[config.mk]
export PLATFORM = ihp-sg13g2
export DESIGN_NAME = fwd_scoreboard
export DESIGN_NICKNAME = d
export VERILOG_FILES = /design/src/rtl/fwd_pkg.sv /design/src/rtl/fwd_port_match.sv /design/src/rtl/fwd_scoreboard.sv
export SDC_FILE = /design/constraint.sdc
export NUM_CORES = 1
export LEC_CHECK = 0
export ABC_AREA = 1
export BUFFER_PORTS_ARGS = -buffer_cell sg13g2_buf_2
export CAP_MARGIN = 20
export CELL_PAD_IN_SITES_DETAIL_PLACEMENT = 1
export CELL_PAD_IN_SITES_GLOBAL_PLACEMENT = 1
export CORE_ASPECT_RATIO = 0.7
export CORE_UTILIZATION = 40
export DETAILED_ROUTE_END_ITERATION = 7
export HOLD_SLACK_MARGIN = 0.08
export PLACE_DENSITY = 0.86
export SLEW_MARGIN = 20
export SYNTH_ARGS = -nofsm -noshare
export SYNTH_HDL_FRONTEND = slang
export SYNTH_SLANG_ARGS = --single-unit
[constraint.sdc]
create_clock -name clk -period 2.71 [get_ports clk]
set_input_delay 0.1355 -clock clk [delete_from_list [all_inputs] [get_ports clk]]
set_output_delay 0.1355 -clock clk [all_outputs]
set_load 0.05 [all_outputs]
[src/rtl/fwd_pkg.sv]
// Shared types and constants for the decode-stage forwarding scoreboard.
// Entry struct is sized for the widest supported register address and latency.
package fwd_pkg;

  localparam int MAX_AW       = 8;
  localparam int LAT_W        = 6;
  localparam int SRC_RF       = 0;
  localparam int DEF_ALU_LAT  = 1;
  localparam int DEF_LOAD_LAT = 2;

  typedef struct packed {
    logic              valid;
    logic [MAX_AW-1:0] rd;
    logic [LAT_W-1:0]  lat;
  } fwd_entry_t;

  // Encodes 0 (register file) plus stages 1..depth.
  function automatic int sel_width(input int depth);
    return $clog2(depth + 1);
  endfunction

endpackage

[src/rtl/fwd_port_match.sv]
// One read port's youngest-first match over all in-flight entries; combinational, no latency.
// A younger not-yet-ready producer stalls even when an older ready one exists.
module fwd_port_match
  import fwd_pkg::*;
#(
  parameter int DEPTH  = 3,
  parameter int REG_AW = 5,
  parameter int SELW   = 2
) (
  input  fwd_entry_t [DEPTH-1:0] ent_i,
  input  logic [REG_AW-1:0]      addr_i,
  input  logic                   used_i,
  output logic [SELW-1:0]        sel_o,
  output logic                   stall_o
);

  logic [MAX_AW-1:0] addr_ext;
  logic              active;

  assign addr_ext = MAX_AW'(addr_i);
  assign active   = used_i && (addr_i != '0);

  // Scan oldest to youngest so the youngest match overrides.
  always_comb begin
    sel_o   = SELW'(SRC_RF);
    stall_o = 1'b0;
    for (int k = DEPTH - 1; k >= 0; k--) begin
      if (active && ent_i[k].valid && (ent_i[k].rd == addr_ext)) begin
        if ((k + 1) >= int'(ent_i[k].lat)) begin
          sel_o   = SELW'(k + 1);
          stall_o = 1'b0;
        end else begin
          sel_o   = SELW'(SRC_RF);
          stall_o = 1'b1;
        end
      end
    end
  end

endmodule

[src/rtl/fwd_scoreboard.sv]
// Forwarding/hazard scoreboard: per-port source select and load-use stall, combinational from state.
// Entries shift every cycle; a stall or flush inserts a bubble at stage 1 instead of freezing.
module fwd_scoreboard
  import fwd_pkg::*;
#(
  parameter int NUM_RD   = 2,
  parameter int REG_AW   = 5,
  parameter int DEPTH    = 3,
  parameter int ALU_LAT  = DEF_ALU_LAT,
  parameter int LOAD_LAT = DEF_LOAD_LAT,
  localparam int SELW    = sel_width(DEPTH)
) (
  input  logic                     clk,
  input  logic                     rst,
  input  logic                     issue_valid,
  input  logic [REG_AW-1:0]        issue_rd,
  input  logic                     issue_regwrite,
  input  logic                     issue_is_load,
  input  logic                     flush,
  input  logic [NUM_RD*REG_AW-1:0] rd_addr,
  input  logic [NUM_RD-1:0]        rd_used,
  output logic [NUM_RD*SELW-1:0]   fwd_sel,
  output logic                     stall,
  output logic                     busy,
  output logic [15:0]              stall_cnt
);

  fwd_entry_t [DEPTH-1:0] ent_q, ent_d;
  logic [15:0]            cnt_q, cnt_d;
  logic [NUM_RD-1:0]      port_stall;
  logic                   recordable;

  for (genvar p = 0; p < NUM_RD; p++) begin : g_port
    fwd_port_match #(
      .DEPTH (DEPTH),
      .REG_AW(REG_AW),
      .SELW  (SELW)
    ) u_match (
      .ent_i  (ent_q),
      .addr_i (rd_addr[p*REG_AW +: REG_AW]),
      .used_i (rd_used[p]),
      .sel_o  (fwd_sel[p*SELW +: SELW]),
      .stall_o(port_stall[p])
    );
  end

  assign stall      = (|port_stall) && issue_valid && !flush;
  assign recordable = issue_valid && issue_regwrite && (issue_rd != '0);

  always_comb begin
    ent_d = '0;
    for (int k = DEPTH - 1; k >= 1; k--) begin
      ent_d[k] = ent_q[k-1];
    end
    if (recordable && !stall && !flush) begin
      ent_d[0].valid = 1'b1;
      ent_d[0].rd    = MAX_AW'(issue_rd);
      ent_d[0].lat   = issue_is_load ? LAT_W'(LOAD_LAT) : LAT_W'(ALU_LAT);
    end
  end

  assign cnt_d = (stall && (cnt_q != 16'hFFFF)) ? cnt_q + 16'd1 : cnt_q;

  always_comb begin
    busy = 1'b0;
    for (int k = 0; k < DEPTH; k++) begin
      busy = busy | ent_q[k].valid;
    end
  end

  assign stall_cnt = cnt_q;

  always_ff @(posedge clk or posedge rst) begin
    if (rst) begin
      ent_q <= '0;
      cnt_q <= '0;
    end else begin
      ent_q <= ent_d;
      cnt_q <= cnt_d;
    end
  end

endmodule

==> flow_summary.json, run 1 <==
{
  "dpl.cell_count": 285,
  "ys_warn_count": 1,
  "min_period_ns": 2.091,
  "r2r_end": "stall_cnt[9]",
  "htreeDepth": 3,
  "cp.arrival_ns": 2.20,
  "grt_pass1_vias": 1911,
  "max-vdd-ir-drop_mv": 1.636,
  "post-route-drc-count": 0,
  "wirelength_um": 7539,
  "crit_chain": "nand2_2 -> nor3_2 -> nand4_1 -> nor3_2 -> nand4_1 -> nor3_2 -> nand3_1 -> nand2_2 -> buf_1 -> nand2_2 -> nand2_2",
  "drv_fanout": 0,
  "hold_class": "input pin to flop",
  "tns_ns": 0,
  "intPower_mw": 0.9226,
  "p_switching_mw": 0.1623,
  "die_area_mm2": 0.01760,
  "floorplan.initialDensity_pct": 41.20,
  "max_stage_delay_ns": 0.25,
  "syn_nets": 258,
  "synth_comb_area_leader": "simple AND/OR/NAND/NOR gates",
  "end_kind": "flop",
  "drv_cap": 0,
  "gp_congestion": 0.4988,
  "finClkSkew_ns": 0.005233,
  "drive_gt1_share_pct": 26.07,
  "finalWorstSetupSlack_ns": 0.6187,
  "p_seq_share_pct": 71.2,
  "ys_seq_area_share_pct": 49.21,
  "hold_start": "flush",
  "holdPathEnd": "ent_d[29]",
  "required_ns": 2.82,
  "cp_top_family": "simple AND/OR/NAND/NOR gates",
  "rrSetupSlack_ns": 0.62,
  "leakagePower_nw": 287.4,
  "firstDrtPassIters": 4,
  "cts_setup_buffers": 0,
  "startpoint_type": "flop",
  "clkLatencyLatePin_ns": 0.23,
  "gr-total-overflow": 0,
  "grtUsageTotal_pct": 6.187,
  "crit_fanout": 8,
  "io_pins": 45,
  "final_max_slew_viol_count": 0,
  "synth.distinct_cells": 25,
  "stdcell_count": 303,
  "vias": 1710,
  "grt_pass1_wl_um": 12440,
  "rsz0062_at_grt": "no",
  "cts_buffer_depth": 2,
  "power.total_mw": 1.085,
  "hold_violations": 0,
  "ys_ff_latch": 38,
  "holdPathStages": 4,
  "num_rows": 21,
  "wl_per_cell_um": 24.88,
  "portBuffers": 44,
  "cpMostUsedCell": "nand2_2",
  "n_antenna_cell": 0,
  "hold_buffers": 7,
  "slowest_stage": "dfrbpq_1",
  "tightest_slew_ns": 0.2509,
  "critical_path_depth": 11,
  "antenna_found_initial": 0,
  "die_w_um": 151.2,
  "dp_hpwl_um": 6103,
  "path_class": "flop to flop",
  "dpl-instance-area_mm2": 0.004195,
  "synth.avg_cell_area_um2": 16.10,
  "fin_util_pct": 48.47,
  "power.density_mw_per_mm2": 243.8,
  "nets": 326,
  "synth-simple-area-share_pct": 29.30,
  "hold_ws_ns": 0.1177,
  "via_per_inst": 5.644,
  "muxShareOfSynthArea_pct": 0,
  "cts_root_buf": "buf_4",
  "die_h_um": 116.4,
  "slew_headroom_pct": 89.99,
  "syn2layout_area_growth_pct": 17.65,
  "grt_start_max_net_pins": 9,
  "antenna_left": 0,
  "fin_crit_sh_pct": 77.17,
  "taps": 0,
  "r2r-start": "stall_cnt[0]",
  "cts_sinks": 38,
  "status": "finished, final reports clean",
  "swShare_pct": 14.96,
  "comb_power_share_pct": 6.0,
  "core_area_mm2": 0.009183,
  "numCtsBuffers": 9,
  "final_area_mm2": 0.004451,
  "clk_pin_slew_worst_paths_ns": 0.04,
  "pre_cts_slack_ns": 0.6119,
  "cts_tree": "done",
  "synth-compound-area-share_pct": 3.309,
  "clkPwrFrac_pct": 22.9,
  "cp_num_buf_inv": 1,
  "synth_cells": 235,
  "syn-cell-area_mm2": 0.003783,
  "cts_resized": 0,
  "first_iter_violations": 81,
  "setup_viol_count_final": 0,
  "rr_worst_depth": 11,
  "max_freq_ghz": 0.4782,
  "synth_xor_area_share_pct": 12.66
}
==> power by group through the flow <==
stage	Combinational, mW	Clock, mW	Sequential (mW)
2_1_floorplan	0.0330	0	0.780
3_3_place_gp	0.0566	0	0.781
3_5_place_dp	0.0580	0	0.781
4_1_cts	0.0645	0.253	0.772
5_1_grt	0.0713	0.275	0.772
6_report	0.0649	0.248	0.772
==> synth_stat cells <==
| library cell | instances | area share, % |
|---|---|---|
| a21o_1 | 2 | 0.67 |
| a21oi_1 | 4 | 0.96 |
| and2_1 | 2 | 0.48 |
| and3_1 | 1 | 0.34 |
| buf_1 | 1 | 0.19 |
| buf_4 | 2 | 0.77 |
| buf_8 | 1 | 0.62 |
| dfrbpq_1 | 38 | 49 |
| inv_1 | 26 | 3.7 |
| inv_2 | 1 | 0.19 |
| nand2_1 | 22 | 4.2 |
| nand2_2 | 22 | 6.3 |
| nand2b_1 | 2 | 0.48 |
| nand3_1 | 20 | 4.8 |
| nand3b_1 | 1 | 0.34 |
| nand4_1 | 5 | 1.4 |
| nor2_1 | 14 | 2.7 |
| nor2b_1 | 11 | 2.6 |
| nor3_1 | 12 | 2.9 |
| nor3_2 | 3 | 1.3 |
| nor4_1 | 4 | 1.2 |
| o21ai_1 | 7 | 1.7 |
| or2_1 | 1 | 0.24 |
| xnor2_1 | 9 | 3.5 |
| xor2_1 | 24 | 9.2 |
==> area by class of cell <==
cell class                      count  area [um2]
Clock inverter                      2       10.89
Timing Repair Buffer               61       586.1
Fill cell                         640        4732
Sequential cell                    38        1862
Multi-Input combinational cell    166        1713
Inverter                           27       148.8
Clock buffer                        9       130.6
==> registers in the layout, summed over array words and instances, names as in the netlist <==
| register | flops |
|---|---|
| ent_q | 6 |
| ent_d | 16 |
| stall_cnt | 16 |
==> placed cells by master (no fill, tap or decap), drive strengths merged <==
cell	Yosys	final
inv	27	29
nor3	15	15
dfrbpq	38	38
nand2b	2	2
buf	4	63
nand2	44	44
nor2	14	14
dlygate4sd3	0	7
a21oi	4	4
xnor2	9	9
nor4	4	4
xor2	24	24
o21ai	7	7
or2	1	1
nor2b	11	11
nand3b	1	1
a21o	2	2
nand4	5	5
and3	1	1
and2	2	2
nand3	20	20
==> worst max path at each step <==
stage | to | start | slack, ns
floorplan | stall_cnt[10] | stall_cnt[0] | 0.94
global placement | stall_cnt[3] | stall_cnt[1] | 0.82
detailed placement | stall_cnt[9] | stall_cnt[0] | 0.61
CTS | stall_cnt[9] | stall_cnt[0] | 0.60
global route | stall_cnt[9] | stall_cnt[0] | 0.36
finish | stall_cnt[9] | stall_cnt[0] | 0.62
==> logic make-up after synthesis <==
logic type,count (synthesis)
and+or+nand+nor,120
buffers and inverters,31
DFF,38
AOI/OAI and AO/OA,13
xor gates and xnor gates,33
==> worst register-to-register path: cells and delay by family, from the launching register on <==
family                 cells  stage delay [ns]
flip-flops                 1             0.25
buffers and inverters      1             0.25
AND/OR/NAND/NOR           10             1.48
==> per-layer routing <==
metal	wire length, um	track usage [%]	vias to the layer above
Metal1	-	-	917
Metal2	4013	15.62	779
Metal3	3433	9.875	14
Metal4	91	0	0
Metal5	0	0	-
(Power assumes the default switching activity.)
==> inputs of run 2 (changes only) <==
--- a/config.mk
+++ b/config.mk
@@ -11,10 +11,10 @@
 export CELL_PAD_IN_SITES_DETAIL_PLACEMENT = 1
 export CELL_PAD_IN_SITES_GLOBAL_PLACEMENT = 1
 export CORE_ASPECT_RATIO = 0.7
-export CORE_UTILIZATION = 40
+export CORE_UTILIZATION = 39
 export DETAILED_ROUTE_END_ITERATION = 7
 export HOLD_SLACK_MARGIN = 0.08
-export PLACE_DENSITY = 0.86
+export PLACE_DENSITY = 0.88
 export SLEW_MARGIN = 20
 export SYNTH_ARGS = -nofsm -noshare
 export SYNTH_HDL_FRONTEND = slang
==> constraint.sdc (replaced) <==
create_clock -name clk -period 1.7 [get_ports clk]
set_input_delay 0.085 -clock clk [delete_from_list [all_inputs] [get_ports clk]]
set_output_delay 0.085 -clock clk [all_outputs]
set_load 0.05 [all_outputs]
==> run 2 against run 1 <==
Clock power rose by 80%. Sequential share of layout area fell by 1.9 points. Die area is 1.9% higher. Fmax grew 31%. Non-clock buffer count increased by 15. Clock skew rose by 0.0017 ns. Global-route usage rose by 0.38 points. Register-to-register slack got worse by 0.52 ns. Core utilization increased by 2.0 points. Final area increased by 5.5%.
==> flow_summary.json, run 2 (synthesis results as in run 1) <==
{
  "portBuffers": 44,
  "antenna_left": 0,
  "wl_per_cell_um": 25.55,
  "grt_start_max_net_pins": 9,
  "cp_num_buf_inv": 2,
  "setup_viol_count_final": 0,
  "dp_hpwl_um": 6344,
  "cp_top_family": "simple AND/OR/NAND/NOR gates",
  "wirelength_um": 8253,
  "grt_pass1_vias": 2028,
  "numCtsBuffers": 9,
  "hold_violations": 0,
  "die_h_um": 117.4,
  "taps": 0,
  "clk_pin_slew_worst_paths_ns": 0.05,
  "io_pins": 45,
  "drv_fanout": 0,
  "fin_util_pct": 50.51,
  "die_w_um": 152.7,
  "r2r_end": "stall_cnt[11]",
  "r2r-start": "stall_cnt[0]",
  "swShare_pct": 15.66,
  "p_switching_mw": 0.2795,
  "syn2layout_area_growth_pct": 24.12,
  "tightest_slew_ns": 0.2379,
  "rr_worst_depth": 12,
  "comb_power_share_pct": 5.9,
  "finClkSkew_ns": 0.006965,
  "max_stage_delay_ns": 0.22,
  "max_freq_ghz": 0.6262,
  "multiInputGateArea_mm2": 0.001755,
  "min_period_ns": 1.597,
  "drv_cap": 0,
  "required_ns": 1.81,
  "cts_buffer_depth": 2,
  "final-seq-area_mm2": 0.001872,
  "fin_crit_sh_pct": 93.93,
  "grtUsageTotal_pct": 6.564,
  "vias": 1787,
  "gp_congestion": 0.4831,
  "num_rows": 21,
  "end_kind": "flop",
  "core_area_mm2": 0.009297,
  "slew_headroom_pct": 90.51,
  "power.density_mw_per_mm2": 380.1,
  "crit_fanout": 5,
  "status": "finished, final reports clean",
  "p_seq_share_pct": 69.0,
  "cts_sinks": 38,
  "clkLatencyLatePin_ns": 0.23,
  "final_common_cell": "buf_2",
  "floorplan.initialDensity_pct": 40.69,
  "firstDrtPassIters": 5,
  "cp.arrival_ns": 1.71,
  "first_iter_violations": 81,
  "power.total_mw": 1.785,
  "intPower_mw": 1.505,
  "gr-total-overflow": 0,
  "final_cell_mix": "45 x buf_2, 32 x dfrbpq_1, 28 x inv_1",
  "crit_chain": "nand2_2 -> nor3_2 -> nand4_1 -> nor3_2 -> nand4_1 -> nor3_2 -> nand3_1 -> buf_4 -> nand2_2 -> buf_2 -> nand2_2 -> nand2_1",
  "cts_root_buf": "buf_4",
  "die_area_mm2": 0.01793,
  "leakagePower_nw": 278.0,
  "htreeDepth": 3,
  "endpoint": "stall_cnt[11]",
  "slowest_stage": "dfrbpq_2",
  "path_class": "flop to flop",
  "n_antenna_cell": 0,
  "fillers": 655,
  "critical_path_depth": 12,
  "final_max_slew_viol_count": 0,
  "nets": 341,
  "startpoint_type": "flop",
  "antenna_found_initial": 0,
  "cts_tree": "done",
  "max-vdd-ir-drop_mv": 4.449,
  "post-route-drc-count": 0,
  "clkPwrFrac_pct": 25.1,
  "via_per_inst": 5.533,
  "crit_path_start": "stall_cnt[0]",
  "drive_gt1_share_pct": 30.34,
  "tns_ns": 0,
  "rrSetupSlack_ns": 0.10,
  "hold_class": "input pin to flop",
  "grt_pass1_wl_um": 13310
}
## run 2: cell types whose count changed in the layout (fill, tap and decap cells not counted)
cell / change
buf_2: +1
buf_4: +4
nand2_1: -3
a21oi_2: +1
buf_8: +1
nor2b_2: +1
nor4_1: -2
buf_1: +14
nor4_2: +2
dfrbpq_1: -6
nand2_2: +3
dfrbpq_2: +6
a21oi_1: -1
nor2b_1: -1
## run 2: per-layer routing
| layer | global-route usage, % | vias to the layer above | wire length [um] |
|---|---|---|---|
| Metal1 | - | 958 | - |
| Metal2 | 16.20 | 817 | 4534 |
| Metal3 | 10.75 | 12 | 3689 |
| Metal4 | 0 | 0 | 29 |
| Metal5 | 0 | - | 0 |
## run 2: cell type report
class / count / share of cell area, %
clock inverter: 2 / 0.2318
sequential: 38 / 39.88
inverter: 27 / 3.168
timing repair buffer: 76 / 15.80
multi-input combinational: 166 / 37.36
clock buffer: 14 / 3.555
## run 2: worst min path at each step
stage          cells after the start  slack [ns]     startpoint        end
3_3_place_gp                       0        0.19      ent_d[15]  ent_d[30]
5_1_grt                            4         0.1          flush  ent_d[29]
4_1_cts                            2        0.15            rst  ent_d[21]
3_5_place_dp                       0        0.19      ent_d[15]  ent_d[30]
2_1_floorplan                      1        0.14  issue_is_load  ent_d[15]
6_report                           4        0.09          flush  ent_d[29]
## run 2: repair_timing
item,4_1_cts,5_1_grt
endpoints found under the setup margin,2,24
hold buffers,8,0
setup buffers,7,5
hold endpoints to repair,8,0
pin swaps,3,3
gates resized for setup,3,13
## run 2: worst min-delay path, cell delays in order
cell and delay [ns]:
buf_2 0.05, nor2_1 0.05, inv_1 0.05, nor4_2 0.04
## run 2: metrics by stage
stage | cells | area [um2] | hold WS, ns | worst slack [ns]
2_1_floorplan | 235 | 3790 | 0.1409 | 0.03825
3_3_place_gp | 290 | 4240 | 0.1879 | 0.06096
3_5_place_dp | 290 | 4240 | 0.1886 | -0.001614
4_1_cts | 321 | 4618 | 0.1534 | 0.02331
5_1_grt | 323 | 4696 | 0.09643 | -0.03082
6_report | 323 | 4696 | 0.08529 | 0.1032
## run 2: power groups by stage
stage / logic, mW / registers, mW / clock network, mW
2_1_floorplan: 0.0526 / 1.24 / 0
3_3_place_gp: 0.0901 / 1.25 / 0
3_5_place_dp: 0.0933 / 1.25 / 0
4_1_cts: 0.105 / 1.23 / 0.454
5_1_grt: 0.116 / 1.23 / 0.493
6_report: 0.106 / 1.23 / 0.447
==> inputs of run 3 (changes only) <==
--- a/config.mk
+++ b/config.mk
@@ -14,6 +14,7 @@
 export CORE_UTILIZATION = 39
 export DETAILED_ROUTE_END_ITERATION = 7
 export HOLD_SLACK_MARGIN = 0.08
+export MAX_ROUTING_LAYER = Metal4
 export PLACE_DENSITY = 0.88
 export SLEW_MARGIN = 20
 export SYNTH_ARGS = -nofsm -noshare
==> run 3 against run 2 <==
Worst setup slack got worse by 0.00065 ns. Combinational power about the same. Clock skew hardly changed. Count of clock-buffer cells in the layout unchanged. Die area unchanged. Highest routed layer unchanged. Largest cell class unchanged. Core utilization stayed put. Sequential power hardly changed. Worst hold slack better by 0.0020 ns. Cell count unchanged. Final area unchanged. Global-route usage grew 2.6 points. Sequential share of layout area is the same.
==> flow_summary.json, run 3 (synthesis results as in run 1) <==
{
  "final_area_mm2": 0.004696,
  "cts_buffer_depth": 2,
  "grtUsageTotal_pct": 9.171,
  "n_antenna_cell": 0,
  "p_switching_mw": 0.2774,
  "antenna_found_initial": 0,
  "hold_ws_ns": 0.08732,
  "antenna_left": 0,
  "hold_violations": 0,
  "min_period_ns": 1.597,
  "max-vdd-ir-drop_mv": 4.416,
  "gr-total-overflow": 0,
  "required_ns": 1.81,
  "p_seq_share_pct": 69.1,
  "dr_wl_metal3_um": 3689,
  "power.total_mw": 1.783,
  "portBuffers": 44,
  "routed.top_layer": "Metal4",
  "tightest_slew_ns": 0.2457,
  "grt_start_max_net_pins": 9,
  "taps": 0,
  "vias": 1789,
  "clkPwrFrac_pct": 25.0,
  "htreeDepth": 3,
  "final_cell_mix": "45 x buf_2, 32 x dfrbpq_1, 28 x inv_1",
  "startpoint_type": "flop",
  "cts_tree": "done",
  "end_kind": "flop",
  "cts_root_buf": "buf_4",
  "clk_pin_slew_worst_paths_ns": 0.04,
  "drv_fanout": 0,
  "rrSetupSlack_ns": 0.10,
  "wl_metal4_um": 83,
  "wl_per_cell_um": 25.55,
  "floorplan.initialDensity_pct": 40.69,
  "core_area_mm2": 0.009297,
  "final_common_cell": "buf_2",
  "fillers": 655,
  "via_per_inst": 5.539,
  "clkLatencyLatePin_ns": 0.23,
  "nets": 341,
  "die_h_um": 117.4,
  "drive_gt1_share_pct": 30.34,
  "max_freq_ghz": 0.6260,
  "setup_viol_count_final": 0,
  "num_rows": 21,
  "die_w_um": 152.7,
  "path_class": "flop to flop",
  "slew_headroom_pct": 90.20,
  "dpl-instance-area_mm2": 0.004240,
  "drv_cap": 0,
  "routedLengthmetal2_um": 4481,
  "die_area_mm2": 0.01793,
  "post-route-drc-count": 0,
  "gp_congestion": 0.5990,
  "power.density_mw_per_mm2": 379.7,
  "cp.arrival_ns": 1.71,
  "dp_hpwl_um": 6344,
  "finClkSkew_ns": 0.007272,
  "numCtsBuffers": 9,
  "comb_power_share_pct": 6.0,
  "hold_class": "input pin to flop",
  "first_iter_violations": 89,
  "leakagePower_nw": 278.0,
  "wirelength_um": 8254,
  "intPower_mw": 1.505,
  "swShare_pct": 15.56,
  "cts_sinks": 38,
  "final_max_slew_viol_count": 0,
  "io_pins": 45,
  "syn2layout_area_growth_pct": 24.12,
  "fin_crit_sh_pct": 93.97,
  "firstDrtPassIters": 4,
  "crit_fanout": 5,
  "status": "finished, final reports clean",
  "grt_pass1_wl_um": 13350,
  "grt_pass1_vias": 2030
}
run 3: cell type report:
cell class              instances  area [um2]  share of cell area (%)
multi-input cells             166        1755                   37.36
flip-flops and latches         38        1872                   39.88
repair buffers                 76       742.1                   15.80
inverters                      27       148.8                   3.168
clock buffers                  14       166.9                   3.555
clock inverters                 2       10.89                  0.2318
run 3: path summary, 6_finish.rpt:
| kind | from | to | cells past startpoint |
|---|---|---|---|
| min in group asynchronous | rst | ent_d[21] | 2 |
| max reg2reg | stall_cnt[0] | stall_cnt[11] | 12 |
| min reg2reg | ent_d[15] | ent_d[30] | 0 |
| max in group asynchronous | rst | stall_cnt[9] | 4 |
| min | flush | ent_d[29] | 4 |
| max | stall_cnt[0] | stall_cnt[11] | 12 |
run 3: metrics by stage:
step | instances | util [%] | setup slack [ns] | setup TNS (ns)
after floorplan | 235 | - | 0.03825 | 0
after global placement | 290 | 45.61 | 0.06096 | 0
after detailed placement | 290 | 45.61 | -0.001614 | -0.001614
after CTS | 321 | 49.67 | 0.02331 | 0
after global routing | 323 | 50.51 | -0.03080 | -0.1976
final | 323 | 50.51 | 0.1025 | 0
run 3: routing by layer:
metal   vias up  GRT usage, %
Metal3       16         10.73
Metal5        -             -
Metal4        0             0
Metal2      815         16.26
Metal1      958             -
run 3: power by group through the flow:
stage | clock network (mW) | registers (mW) | logic (mW)
6_report | 0.445 | 1.23 | 0.106
5_1_grt | 0.492 | 1.23 | 0.116
4_1_cts | 0.454 | 1.23 | 0.105
3_5_place_dp | 0 | 1.25 | 0.0933
3_3_place_gp | 0 | 1.25 | 0.0901
2_1_floorplan | 0 | 1.24 | 0.0526
run 3: critical path, cell delays in order (launching register included):
cell	delay (ns)
dfrbpq_2	0.22
nand2_2	0.08
nor3_2	0.09
nand4_1	0.17
nor3_2	0.16
nand4_1	0.17
nor3_2	0.12
nand3_1	0.10
buf_4	0.10
nand2_2	0.04
buf_2	0.12
nand2_2	0.07
nand2_1	0.04
run 3: what timing repair did:
item,4_1_cts,5_1_grt
resized for setup,3,13
setup endpoints to repair,2,24
setup buffers,7,5
pin swaps,3,3
endpoints found under the hold margin,8,0
hold buffers,8,0
